File: config.mk
export PLATFORM = asap7
export DESIGN_NAME = uart_rx
export DESIGN_NICKNAME = d
export VERILOG_FILES = /design/src/rtl/uart_rx.sv
export SDC_FILE = /design/constraint.sdc
export NUM_CORES = 1
export LEC_CHECK = 0
export ABC_AREA = 1
export BUFFER_PORTS_ARGS = -buffer_cell BUFx3_ASAP7_75t_R
export CAP_MARGIN = 20
export CORE_ASPECT_RATIO = 0.8
export CORE_MARGIN = 1
export CORE_UTILIZATION = 55
export CORNER = TC
export CTS_BUF_LIST = BUFx16f_ASAP7_75t_R
export DETAILED_ROUTE_END_ITERATION = 8
export GPL_ROUTABILITY_DRIVEN = 1
export PLACE_DENSITY_LB_ADDON = 0.25
export SYNTH_ARGS = -nofsm -noshare
export SYNTH_HDL_FRONTEND = slang
export SYNTH_SLANG_ARGS = --single-unit
File: constraint.sdc
# times in ps, capacitances in fF
create_clock -name sysclk -period 360 [get_ports sysclk]
set_input_delay 72 -clock sysclk [delete_from_list [all_inputs] [get_ports sysclk]]
set_output_delay 72 -clock sysclk [all_outputs]
set_load 10 [all_outputs]
File: src/rtl/uart_rx.sv
// -----------------------------------------------------------------------------
// uart_rx
// 8N1 UART receiver. Recovers frames (start 0, 8 data bits LSB first, stop 1)
// from an asynchronous serial line and presents each byte in a one-entry
// ready/valid output register. Framing errors and overruns are reported as
// single-cycle pulses.
//
// Ports:
//   sysclk          in   system clock, rising edge
//   rst             in   synchronous active-high reset
//   serial_in       in   asynchronous UART line, idle high
//   data_out        out  [7:0] received byte, stable while data_out_valid=1
//   data_out_valid  out  byte held in output register
//   data_out_ready  in   consumer accepts byte on valid&ready at a rising edge
//   framing_error   out  one-cycle pulse: stop bit sampled 0
//   overrun         out  one-cycle pulse: byte completed while register full
// -----------------------------------------------------------------------------
module uart_rx #(
    parameter int BAUD_LENGTH_IN_CYCLES = 125000000 / 115200,
    parameter int SAMPLE_POINT          = BAUD_LENGTH_IN_CYCLES / 2
) (
    input  logic       sysclk,
    input  logic       rst,
    input  logic       serial_in,
    output logic [7:0] data_out,
    output logic       data_out_valid,
    input  logic       data_out_ready,
    output logic       framing_error,
    output logic       overrun
);

    localparam int                CNT_W      = $clog2(BAUD_LENGTH_IN_CYCLES);
    localparam logic [CNT_W-1:0]  CNT_LAST   = CNT_W'(BAUD_LENGTH_IN_CYCLES - 1);
    localparam logic [CNT_W-1:0]  CNT_SAMPLE = CNT_W'(SAMPLE_POINT);

    typedef enum logic [1:0] {
        IDLE,
        START,
        DATA,
        STOP
    } state_t;

    // Synchronizer and edge-detect history.
    logic sync1_q;
    logic rx_s_q;
    logic rx_prev_q;

    state_t           state_q,         state_d;
    logic [CNT_W-1:0] bit_cnt_q,       bit_cnt_d;
    logic [2:0]       bit_idx_q,       bit_idx_d;
    logic [7:0]       shift_q,         shift_d;
    logic [7:0]       data_out_q,      data_out_d;
    logic             valid_q,         valid_d;
    logic             framing_error_q, framing_error_d;
    logic             overrun_q,       overrun_d;

    logic             cnt_last;

    assign cnt_last = (bit_cnt_q == CNT_LAST);

    // NOTE: every signal gets a default before the case so no path leaves it
    // unassigned; that is what keeps this block from inferring latches.
    always_comb begin
        state_d         = state_q;
        bit_cnt_d       = cnt_last ? '0 : bit_cnt_q + CNT_W'(1);
        bit_idx_d       = bit_idx_q;
        shift_d         = shift_q;
        data_out_d      = data_out_q;
        valid_d         = valid_q;
        framing_error_d = 1'b0;
        overrun_d       = 1'b0;

        // Pop; a commit below in the same cycle overrides it.
        if (valid_q && data_out_ready) begin
            valid_d = 1'b0;
        end

        case (state_q)
            IDLE: begin
                bit_cnt_d = '0;
                // Only a 1->0 transition starts a frame, so a line stuck low
                // (break) cannot retrigger.
                if (rx_prev_q && !rx_s_q) begin
                    state_d = START;
                end
            end

            START: begin
                if (bit_cnt_q == CNT_SAMPLE) begin
                    if (!rx_s_q) begin
                        state_d   = DATA;
                        bit_cnt_d = '0;
                        bit_idx_d = '0;
                    end else begin
                        state_d   = IDLE;    // glitch, silently dropped
                    end
                end
            end

            DATA: begin
                // Counter was zeroed at mid start bit, so wrapping lands on
                // mid-bit of each following data bit.
                if (cnt_last) begin
                    shift_d   = {rx_s_q, shift_q[7:1]};
                    bit_idx_d = bit_idx_q + 3'd1;
                    if (bit_idx_q == 3'd7) begin
                        state_d = STOP;
                    end
                end
            end

            STOP: begin
                if (cnt_last) begin
                    state_d = IDLE;
                    if (rx_s_q) begin
                        // Commit allowed when empty or popped this same cycle.
                        if (!valid_q || data_out_ready) begin
                            data_out_d = shift_q;
                            valid_d    = 1'b1;
                        end else begin
                            overrun_d  = 1'b1;
                        end
                    end else begin
                        framing_error_d = 1'b1;
                    end
                end
            end

            default: state_d = IDLE;
        endcase
    end

    // NOTE: sequential state uses non-blocking assignments so every flop
    // samples pre-edge values regardless of statement order.
    always_ff @(posedge sysclk) begin
        if (rst) begin
            sync1_q         <= 1'b1;
            rx_s_q          <= 1'b1;
            rx_prev_q       <= 1'b1;
            state_q         <= IDLE;
            bit_cnt_q       <= '0;
            bit_idx_q       <= '0;
            shift_q         <= '0;
            data_out_q      <= '0;
            valid_q         <= 1'b0;
            framing_error_q <= 1'b0;
            overrun_q       <= 1'b0;
        end else begin
            sync1_q         <= serial_in;
            rx_s_q          <= sync1_q;
            rx_prev_q       <= rx_s_q;
            state_q         <= state_d;
            bit_cnt_q       <= bit_cnt_d;
            bit_idx_q       <= bit_idx_d;
            shift_q         <= shift_d;
            data_out_q      <= data_out_d;
            valid_q         <= valid_d;
            framing_error_q <= framing_error_d;
            overrun_q       <= overrun_d;
        end
    end

    assign data_out       = data_out_q;
    assign data_out_valid = valid_q;
    assign framing_error  = framing_error_q;
    assign overrun        = overrun_q;

endmodule

# ---- Yosys cells after proc, flatten, opt, wreduce, memory -nomap -nowiden
# Index checks and enable logic that the tools add are counted.
dict set report word_totals {
  ff_bits 38
  inputBits 4
  word_cells 63
}
dict set report classes {
  n_addsub 2
  n_eq_ne 12
  n_mux 22
  n_bitwise 3
  reduce_logical 13
}
# op count
set op_table {}
lappend op_table {{11-bit 2-to-1 mux} 3}
lappend op_table {{11-bit case mux with 2 select lines} 1}
lappend op_table {{2-bit 2-to-1 mux} 6}
lappend op_table {{2-bit != test (second input constant)} 6}
lappend op_table {{11-bit by 1-bit adder with 11-bit output (second input constant)} 1}
lappend op_table {{11-bit by 10-bit == test with 1-bit output (second input constant)} 1}
lappend op_table {{11-bit == test (second input constant)} 1}
lappend op_table {{3-bit 2-to-1 mux} 3}
lappend op_table {{2-bit case mux with 4 select lines} 1}
lappend op_table {{4-bit AND reduction} 2}
lappend op_table {{1-bit 2-to-1 mux} 7}
lappend op_table {{3-bit case mux with 2 select lines} 1}
lappend op_table {{5-bit AND reduction} 1}
lappend op_table {{2-bit == test (second input constant)} 2}
lappend op_table {{4-bit OR reduction} 1}
lappend op_table {{3-bit by 1-bit adder with 3-bit output (second input constant)} 1}
lappend op_table {{3-bit == test (second input constant)} 1}
lappend op_table {{1-bit inverter} 3}
lappend op_table {{3-bit OR reduction} 1}
lappend op_table {{2-bit by 1-bit == test with 1-bit output (second input constant)} 1}
lappend op_table {{1-bit logical AND} 2}
lappend op_table {{1-bit logical NOT} 2}
lappend op_table {{2-bit logical NOT} 1}
lappend op_table {{2-bit AND reduction} 1}
lappend op_table {{2 further kinds} 2}

# ---- Logic depth before layout (Yosys ltp)
# Gate-level depths: netlist of run 1.
dict set report depth {
  ltp_word 6
  mapped_depth 9
}

# ---- Worst setup path before layout of run 1
# Ideal clock, no wire load.
dict set report synth_timing {
  path_type {flip-flop to flip-flop}
  startpoint {register bit_cnt_q[0]}
  endpoint {register bit_cnt_q[10]}
  setup_time_ps 20.4
  t_arrival_ps 251.3
  slack_ps 88.4
  path_stages_with_launch 8
  n_path_buf 0
  period_less_slack_ps 271.6
  cell_sequence {DFFHQNx1 -> NOR2x1 -> INVx1 -> NOR2x1 -> NAND2x1 -> NOR2x1 -> XOR2x2 -> AND3x1}
}
dict set report synth_via {
  elab_chain_len 5
}
# element line_no
set synth_rtl {}
lappend synth_rtl {{from (decl)} 49} ;# logic [CNT_W-1:0] bit_cnt_q, bit_cnt_d;
lappend synth_rtl {{from (signal assigned)} 153} ;# bit_cnt_q <= bit_cnt_d;
lappend synth_rtl {{11-bit by 1-bit adder with 11-bit output or 11-bit == test (tied branches)} {65, 59}}
lappend synth_rtl {{11-bit 2-to-1 mux} 65} ;# bit_cnt_d = cnt_last ? '0 : bit_cnt_q + CNT_W'(1);
lappend synth_rtl {{11-bit 2-to-1 mux} 90} ;# if (!rx_s_q) begin
lappend synth_rtl {{11-bit 2-to-1 mux} 89} ;# if (bit_cnt_q == CNT_SAMPLE) begin
lappend synth_rtl {{11-bit case mux with 2 select lines (*)} 78} ;# case (state_q)
# Every way passes the cells marked *; elsewhere a longest branch is shown, timed or not.
# A chain may end at the register's enable or synchronous reset.

# ---- Worst setup path after layout of run 1
# Ends and elaborated chain as after synthesis.

==> results by group, run 1 <==
Outcome
  • Outcome: complete, no violations

Die
  • DIE AREA: 88.9 um2
  • Vert. Die Dim: 8.64 um
  • CORE AREA: 53.5 um2
  • Top Ports: 15
  • Site Rows: 24
  • Die Wd: 10.3 um
  • Initial core utilization: 56.6%

Placement
  • Gpl congestion: 0.509
  • DP Worst Slack: 72.8 ps
  • Post-DP HPWL: 319 um
  • Port Buf Inserts: 14
  • DP Cell Count: 294

Finish
  • Final non-filler cell total: 302
  • Final antenna diode count: 0
  • Most frequent cells in the layout: DFFHQNx1, INVx1, AOI21x1
  • Fin util: 64.0%
  • Leading cell type in the layout, fill and taps excluded: DFFHQNx1
  • Layout overhead on the synthesized area: 13.1%
  • Final net count: 257
  • Share of layout cells above drive strength 1: 25.6%

Hold path
  • Min-Delay Path Class: flip-flop to flip-flop
  • End of the worst hold path: rx_s_q
  • Hold path start: sync1_q
  • Hold path depth: 1

Power and ir drop
  • Worst vdd ir: 2920 uV
  • PwrDens: 9140 nW/um2
  • Lkg Pwr: 32.0 nW
  • Total power: 0.313 mW

STA
  • Hold Vio Cnt, Final: 0
  • Post-layout min period: 284 ps
  • Tcrit/Tclk final: 79.0%
  • Final worst setup slack: 75.6 ps
  • Rel. slew slack: 74.4%
  • Highest clock rate: 3520 MHz
  • Finish-stage setup viols: 0
  • Max-slew violations: 0
  • RSZ-0062 raised after global routing: no
  • Least-Margin Pin Slew: 81.8 ps
  • Setup TNS: 0 ps
  • Layout Skew: 2.48 ps

Route
  • Wire length on M3: 176 um
  • DRC: 0
  • Routed wire length per instance: 1.38 um
  • Drt first pass iters: 2
  • Initial DRC count: 11
  • Antenna viol nets, final: 0
  • Via density: 5.91
  • Wl on M2: 205 um
  • Routed M4 length: 24 um
  • Top Metal Used: M5
  • Total wire length: 417 um
  • Vias: 1785

Synthesis
  • Synth top area share: 36.6%
  • Post-synthesis register bit count: 38
  • Syn Inst Count: 236
  • Syn Std Cell Area: 30.3 um2
  • Main flop type after synthesis: DFFHQNx1
  • Leading area contributor after synthesis: DFFHQNx1
  • Ranking of synthesized cells by area: DFFHQNx1, AOI21x1, OAI21x1
  • Synth Warn #: 1
  • Synth unique cells: 27
  • Sequential-to-total area share from yosys stat: 36.6%
  • Asr flop ratio synth: 0%
  • Syn avg cell area: 0.128 um2
  • Mapped Nets: 240

Critical path
  • Data required time of the worst path: 387 ps
  • Worst-path maximum fanout: 6
  • CP Launch Type: flip-flop
  • Critical path class: flip-flop to flip-flop
  • Critical path endpoint category: flip-flop
  • Crit path DAT: 312 ps
  • R2R Setup Slk: 76 ps
  • Reg2Reg Capture Point: bit_cnt_q[10]
  • Worst R2R Start: bit_cnt_q[0]
  • R2R depth: 7

Clock tree
  • Reg clk slew, reported paths: 10 ps
  • Total CTS buffers: 5
  • Post-CTS Setup Repair Bufs: 0
  • Clock sink count: 38
  • Skew-Pair Late Insertion Delay: 40 ps
  • Clk root buf: BUFx16f
  • Clk buf depth: 2
  • CTS tree: built
  • Hold buffers post-CTS: 0
  • H-tree depth: 2
  • CTS-repair resized insts: 0

Global routing
  • Vias in the first global route: 1574
  • Gr usage total: 6.30%
  • First-pass GRT wire length: 717 um
  • GRT Residual Overflow: 0
  • Largest net degree at the start of global routing: 22

Job
  • Max Cap Viol: 0
## how the worst max path moves through the flow
stage / start / to / slack, ps / cells past startpoint
after floorplan: bit_cnt_q[0] / bit_cnt_q[10] / 88 / 7
after global placement: bit_cnt_q[0] / bit_cnt_q[10] / 79 / 7
after detailed placement: bit_cnt_q[0] / bit_cnt_q[10] / 73 / 7
after CTS: bit_cnt_q[0] / bit_cnt_q[10] / 77 / 7
after global routing: bit_cnt_q[9] / data_out[3] / 66 / 8
final: bit_cnt_q[0] / bit_cnt_q[10] / 76 / 7
## per-layer routing
metal	vias up	track usage (%)
M7	-	0
M6	0	0
M5	0	2.03
M4	11	3.04
M3	47	9.69
M2	959	16.4
M1	768	-
## metrics by stage
step / area, um2 / hold WS, ps
finish: 34.3 / 46.1
global placement: 32.5 / 46.0
global route: 34.3 / 47.7
floorplan: 30.3 / 45.7
detailed placement: 32.5 / 46.1
CTS: 34.3 / 46.3
## registers in the layout, indices dropped and copies added (netlist names)
name and count:
data_out 8, bit_idx_q 3, rx_s_q 1, shift_q 8, data_out_valid 1, sync1_q 1, overrun 1, framing_error 1
state_q 2, rx_prev_q 1, bit_cnt_q 11
## final cells by class
class,instances,area (um2)
fill,306,19.3
multi-input combinational,146,16.3
sequential,38,11.1
inverter,46,2.35
clock buffer,5,1.60
timing repair buffer,16,1.40
tap,48,1.40
clock inverter,3,0.160
## worst max-delay path, cell delays in order, from the launching register on
cell and delay [ps]:
DFFHQNx1 76, NOR2x1 34, INVx1 21, NOR2x1 23
NAND2x1 37, NOR2x1 19, XOR2x2 35, AND3x1 24
## power breakdown
part | internal, mW | switching (mW)
Clock | 0.0976 | 0.0512
Combinational | 0.0101 | 0.0206
Sequential | 0.130 | 0.00382
Total | 0.238 | 0.0756
## cell families after synthesis
logic type	after synthesis	share of synthesized area, %
buffers and inverters	52	9.68
AND/OR/NAND/NOR	81	28.7
XOR/XNOR	8	4.24
flip-flops	38	36.6
AO/OA/AOI/OAI	57	20.8
## synthesized netlist by cell type, types with 2 or more instances
master	count
XOR2x2	6
XNOR2x2	2
DFFHQNx1	38
NOR2x1	22
BUFx6f	2
NAND3x1	6
NAND2x1	20
BUFx2	4
NOR2x2	5
INVx1	36
OAI21x1	20
AND2x2	5
AO21x1	11
AND3x1	11
NAND2x2	6
AOI21x1	23
INVx4	3
OA21x2	3
INVx2	5
Power figures use the tool's default switching activity.
==> run 2, diff against run 1 <==
--- a/config.mk
+++ b/config.mk
@@ -10,7 +10,7 @@
 export CAP_MARGIN = 20
 export CORE_ASPECT_RATIO = 0.8
 export CORE_MARGIN = 1
-export CORE_UTILIZATION = 55
+export CORE_UTILIZATION = 54
 export CORNER = TC
 export CTS_BUF_LIST = BUFx16f_ASAP7_75t_R
 export DETAILED_ROUTE_END_ITERATION = 8
==> constraint.sdc (replaced) <==
# times in ps, capacitances in fF
create_clock -name sysclk -period 241 [get_ports sysclk]
set_input_delay 48.2 -clock sysclk [delete_from_list [all_inputs] [get_ports sysclk]]
set_output_delay 48.2 -clock sysclk [all_outputs]
set_load 10 [all_outputs]
==> run 2 against run 1 <==
Net effect: the flow now finishes with violations (negative setup slack); combinational power grew 110%; clock-buffer cell count up 1; register-to-register slack worse by 79 ps; utilization up 7.1 points; die area grew 1.4%; clock skew shrank 0.068 ps; non-clock buffer count up 32; fmax is 16% higher; global-route usage increased by 0.87 points; cell area grew 12%; critical endpoint is now data_out[1]; largest power group unchanged.
==> results by group, run 2 (same netlist as run 1, synthesis figures left out) <==
Global routing
  • Gr usage total: 7.17%
  • GRT Residual Overflow: 0
  • First-pass GRT wire length: 817 um
  • Largest net degree at the start of global routing: 22
  • Vias in the first global route: 1825

STA
  • Tcrit/Tclk final: 101%
  • Least-Margin Pin Slew: 74.1 ps
  • Post-layout min period: 244 ps
  • Max-slew violations: 0
  • Hold slack: 30.2 ps
  • Final worst setup slack: -3.43 ps
  • Finish-stage setup viols: 14
  • RSZ-0062 raised after global routing: yes
  • Highest clock rate: 4090 MHz
  • Rel. slew slack: 76.8%
  • Layout Skew: 2.42 ps
  • Setup TNS: -22.2 ps
  • Hold Vio Cnt, Final: 0

Finish
  • Share of layout cells above drive strength 1: 38.1%
  • Number of flip-flops in the largest register: 11
  • Leading cell type in the layout, fill and taps excluded: BUFx3
  • # fillers: 272
  • Biggest register: bit_cnt_q
  • Design area: 38.3 um2
  • Layout overhead on the synthesized area: 26.4%
  • Final antenna diode count: 0
  • Most frequent cells in the layout: BUFx3, DFFHQNx1, INVx1
  • Final net count: 289

Die
  • Vert. Die Dim: 8.70 um
  • Die Wd: 10.4 um
  • Initial core utilization: 56.2%
  • CORE AREA: 53.9 um2
  • Top Ports: 15
  • Site Rows: 24
  • DIE AREA: 90.2 um2

Power and ir drop
  • Lkg Pwr: 41.0 nW
  • PwrDens: 13600 nW/um2
  • Worst vdd ir: 5020 uV

Job
  • Max Cap Viol: 0

Outcome
  • Outcome: complete, but fails checks
  • Failing checks: negative setup slack

Critical path
  • Worst-path maximum fanout: 8
  • Critical path endpoint category: flip-flop
  • Critical path's top delay family: simple AND/OR/NAND/NOR gates
  • Critical path class: flip-flop to flip-flop
  • CP max stage delay: 74 ps
  • Buf/Inv on CP: 0
  • Data required time of the worst path: 273 ps
  • CP Launch Type: flip-flop
  • Crit-path slowest cell: DFFHQNx2
  • Crit path DAT: 277 ps
  • CP Cell Sequence: NAND2x2 -> NOR2x2 -> NAND2x2 -> NOR2x2 -> NAND2x2 -> NOR2x2 -> NAND2x1 -> AOI21x1

Clock tree
  • Clock sink count: 38
  • CTS tree: built
  • Clk root buf: BUFx16f
  • Reg clk slew, reported paths: 11 ps
  • Clk buf depth: 2
  • Skew-Pair Late Insertion Delay: 40 ps
  • H-tree depth: 2
  • Total CTS buffers: 5

Placement
  • Port Buf Inserts: 14
  • Placed Instance Area: 35.1 um2
  • Post-DP HPWL: 362 um
  • DP Worst Slack: -5.96 ps
  • Gpl congestion: 0.524

Hold path
  • Min-Delay Path Class: primary input to flip-flop

Route
  • Routed wire length per instance: 1.49 um
  • Initial DRC count: 8
  • Vias: 1972
  • Drt first pass iters: 3
  • DRC: 0
  • Via density: 5.90
  • Total wire length: 496 um
  • Antenna viol nets, final: 0
run 2: cell count changes in the layout (fill, tap and decap cells not counted), moves of 2 or more:
cell,previous run,this run
DFFHQNx1,38,35
INVx2,7,9
BUFx6f,0,8
NOR2x1,22,19
BUFx3,16,40
INVx1,37,34
DFFHQNx2,0,3
NAND2x2,6,9
NAND2x1,20,17
NOR2x2,5,8
run 2: final timing paths:
check	start	end	slack, ps	depth (start not counted)
worst max-delay path	bit_cnt_q[0]	data_out[1]	-3	8
worst min-delay path	serial_in	sync1_q	30	2
worst max register to register	bit_cnt_q[0]	data_out[1]	-3	8
worst min register to register	sync1_q	rx_s_q	49	1
run 2: per-stage QoR:
step	utilization [%]	std cells	power [mW]
after detailed placement	65.1	319	0.261
after global placement	65.1	319	0.261
after floorplan	-	236	0.246
after global routing	71.0	334	0.529
final	71.0	334	0.519
after CTS	69.6	330	0.517
run 2: final cells by class:
type | instances | area, um2 | share of cell area [%]
Multi-Input combinational cell | 146 | 16.7 | 43.6
Sequential cell | 38 | 11.1 | 29.1
Timing Repair Buffer | 48 | 4.67 | 12.2
Inverter | 46 | 2.38 | 6.21
Clock buffer | 6 | 1.92 | 5.03
Tap cell | 48 | 1.40 | 3.66
Clock inverter | 2 | 0.117 | 0.305
run 2: worst register-to-register path, delay by kind of cell, from the launching register on:
family	cells	stage delay, ps
AO/OA/AOI/OAI	1	11
AND/OR/NAND/NOR	7	152
flip-flops	1	74
run 2: power breakdown:
| part | switching (mW) | leakage, nW | internal [mW] |
|---|---|---|---|
| clock network | 0.0820 | 3.17 | 0.173 |
| logic | 0.0380 | 29.4 | 0.0271 |
| registers | 0.00407 | 8.48 | 0.194 |
| total | 0.124 | 41.0 | 0.395 |
run 2: layer usage:
metal / GRT usage, % / wire length [um]
M2: 16.2 / 204
M3: 14.0 / 246
M4: 2.30 / 30
M5: 2.39 / 13
M6: 0 / 0
M7: 0 / 0
run 2: timing repair:
action / in CTS / in global routing
setup endpoints to repair: 12 / 25
setup buffers: 3 / 4
resized for setup: 2 / 7
endpoints found under the hold margin: 0 / 0
hold buffers: 0 / 0
pin swaps: 2 / 14
==> run 3, diff against run 2 <==
--- a/config.mk
+++ b/config.mk
@@ -7,7 +7,7 @@
 export LEC_CHECK = 0
 export ABC_AREA = 1
 export BUFFER_PORTS_ARGS = -buffer_cell BUFx3_ASAP7_75t_R
-export CAP_MARGIN = 20
+export CAP_MARGIN = 10
 export CORE_ASPECT_RATIO = 0.8
 export CORE_MARGIN = 1
 export CORE_UTILIZATION = 54
@@ -15,7 +15,7 @@
 export CTS_BUF_LIST = BUFx16f_ASAP7_75t_R
 export DETAILED_ROUTE_END_ITERATION = 8
 export GPL_ROUTABILITY_DRIVEN = 1
-export PLACE_DENSITY_LB_ADDON = 0.25
+export PLACE_DENSITY = 0.81
 export SYNTH_ARGS = -nofsm -noshare
 export SYNTH_HDL_FRONTEND = slang
 export SYNTH_SLANG_ARGS = --single-unit
==> run 3 against run 2 <==
Net effect: the run still ends with negative setup slack unresolved; register-to-register slack gained 3 ps; sequential cell count is the same; clock-buffer cell count shrank 1; clock power shrank 9.0%; final cell count grew 1.5%; global-route usage shrank 0.39 points; setup slack gained 3.4 ps; total power shrank 5.5%; cell area grew 0.34%; critical path depth is the same; sequential power is essentially flat; die area is the same.
==> results by group, run 3 (same netlist as run 1, synthesis figures left out) <==
Global routing
  • Gr usage total: 6.78%
  • First-pass GRT wire length: 810 um
  • Vias in the first global route: 1884
  • GRT Residual Overflow: 0
  • Largest net degree at the start of global routing: 22

Finish
  • # fillers: 232
  • Leading cell type in the layout, fill and taps excluded: BUFx3
  • Number of flip-flops in the largest register: 11
  • Biggest register: bit_cnt_q
  • Design area: 38.4 um2
  • Layout overhead on the synthesized area: 26.9%
  • Final net count: 294
  • Share of layout cells above drive strength 1: 38.8%
  • Area of the multi-input gates: 16.6 um2
  • Final non-filler cell total: 339
  • Most frequent cells in the layout: BUFx3, INVx1, DFFHQNx1
  • Final antenna diode count: 0
  • Storage cell area: 11.1 um2

Clock tree
  • Clk root buf: BUFx16f
  • Total CTS buffers: 5
  • Skew-Pair Late Insertion Delay: 40 ps
  • H-tree depth: 2
  • Reg clk slew, reported paths: 12 ps
  • Clk buf depth: 2
  • Clock sink count: 38
  • CTS tree: built

Power and ir drop
  • Sequential power share: 40.4%
  • Gate power share: 12.3%
  • Switching power total: 0.123 mW
  • Switch share: 25.2%
  • PwrDens: 12800 nW/um2
  • Worst vdd ir: 6300 uV
  • Lkg Pwr: 41.5 nW
  • Internal power: 0.367 mW
  • Clock power share: 47.2%

Critical path
  • Critical path endpoint category: flip-flop
  • Critical path's top delay family: simple AND/OR/NAND/NOR gates
  • CP max stage delay: 68 ps
  • Buf/Inv on CP: 2
  • Most used cell, CP: NOR2x1
  • R2R Setup Slk: -0.03 ps
  • CP Cell Sequence: BUFx3 -> NOR2x1 -> NAND2x1 -> NOR2x1 -> AOI21x1 -> OAI21x1 -> INVx2 -> AND3x1
  • Crit-path slowest cell: DFFHQNx2
  • Data required time of the worst path: 268 ps
  • Reg2Reg Capture Point: bit_cnt_q[2]
  • Critical path class: flip-flop to flip-flop
  • Critical Path Start: bit_cnt_q[1]
  • Worst R2R Start: bit_cnt_q[1]
  • Crit path DAT: 268 ps
  • CP Launch Type: flip-flop
  • R2R depth: 8
  • Worst-path maximum fanout: 8

Placement
  • Gpl congestion: 0.527
  • Placed Instance Area: 35.0 um2
  • DP Cell Count: 319
  • Post-DP HPWL: 360 um
  • Port Buf Inserts: 14

STA
  • Tcrit/Tclk final: 100%
  • Layout Skew: 2.63 ps
  • Setup TNS: -0.0328 ps
  • Max-slew violations: 0
  • Rel. slew slack: 76.4%
  • Post-layout min period: 241 ps
  • Hold Vio Cnt, Final: 0
  • Highest clock rate: 4150 MHz
  • Finish-stage setup viols: 1
  • RSZ-0062 raised after global routing: yes
  • Least-Margin Pin Slew: 75.4 ps
  • Final worst setup slack: -0.0328 ps

Outcome
  • Failing checks: negative setup slack
  • Outcome: complete, but fails checks

Route
  • Total wire length: 474 um
  • Initial DRC count: 28
  • Via density: 5.83
  • Antenna viol nets, final: 0
  • Vias: 1977
  • DRC: 0
  • Drt first pass iters: 3
  • Routed wire length per instance: 1.40 um

Die
  • Top Ports: 15
  • Site Rows: 24
  • Initial core utilization: 56.2%
  • CORE AREA: 53.9 um2
  • Die Wd: 10.4 um
  • Vert. Die Dim: 8.70 um
  • DIE AREA: 90.2 um2

Hold path
  • Hold path depth: 2
  • Hold path start: serial_in
  • Min-Delay Path Class: primary input to flip-flop
  • End of the worst hold path: sync1_q

Job
  • Max Cap Viol: 0
==> run 3: cell types whose count changed in the layout (fill, tap and decap cells not counted), sizes merged <==
cell  previous run  this run
INV             48        49
BUF             54        58
==> run 3: worst max-delay path by stage <==
stage / depth (start not counted) / to / slack, ps
floorplan: 7 / bit_cnt_q[10] / -16
finish: 8 / bit_cnt_q[2] / -0.03
global placement: 8 / data_out[6] / 0.6
CTS: 9 / data_out[4] / 0.8
detailed placement: 8 / bit_cnt_q[7] / -7
global route: 7 / shift_q[5] / -5
==> run 3: timing repair <==
item / 4_1_cts / 5_1_grt
pin swaps: 6 / 12
setup buffers: 6 / 6
resized for setup: 1 / 8
endpoints found under the setup margin: 10 / 31
hold buffers: 0 / 0
gates cloned: 0 / 0
==> run 3: area by class of cell <==
class	count	share of cell area (%)
clock inverters	3	0.645
multi-input cells	146	43.3
clock buffers	5	4.17
flip-flops and latches	38	29.0
well taps	48	3.64
inverters	46	6.15
repair buffers	53	13.1
==> run 3: power groups by stage <==
stage	Sequential, mW	Combinational [mW]	Clock [mW]
after global placement	0.203	0.0555	0
final	0.198	0.0605	0.232
after global routing	0.199	0.0631	0.238
after floorplan	0.204	0.0416	0
after CTS	0.198	0.0569	0.232
after detailed placement	0.203	0.0556	0
==> run 3: metrics by stage <==
| step | setup WS (ps) | power (mW) | util [%] | hold slack [ps] |
|---|---|---|---|---|
| 5_1_grt | -5.44 | 0.499 | 71.3 | 29.9 |
| 4_1_cts | 0.817 | 0.488 | 69.5 | 29.9 |
| 6_report | -0.0328 | 0.491 | 71.3 | 29.9 |
| 2_1_floorplan | -16.4 | 0.246 | - | 45.7 |
| 3_3_place_gp | 0.592 | 0.258 | 64.9 | 45.8 |
| 3_5_place_dp | -7.02 | 0.258 | 64.9 | 46.6 |
==> run 3: metal layers <==
metal	global-route usage, %	vias to the layer above	wire, um
M6	0	0	0
M1	-	842	-
M7	0	-	0
M4	1.73	14	32
M3	12.6	72	222
M2	16.7	1049	208
M5	1.88	0	12
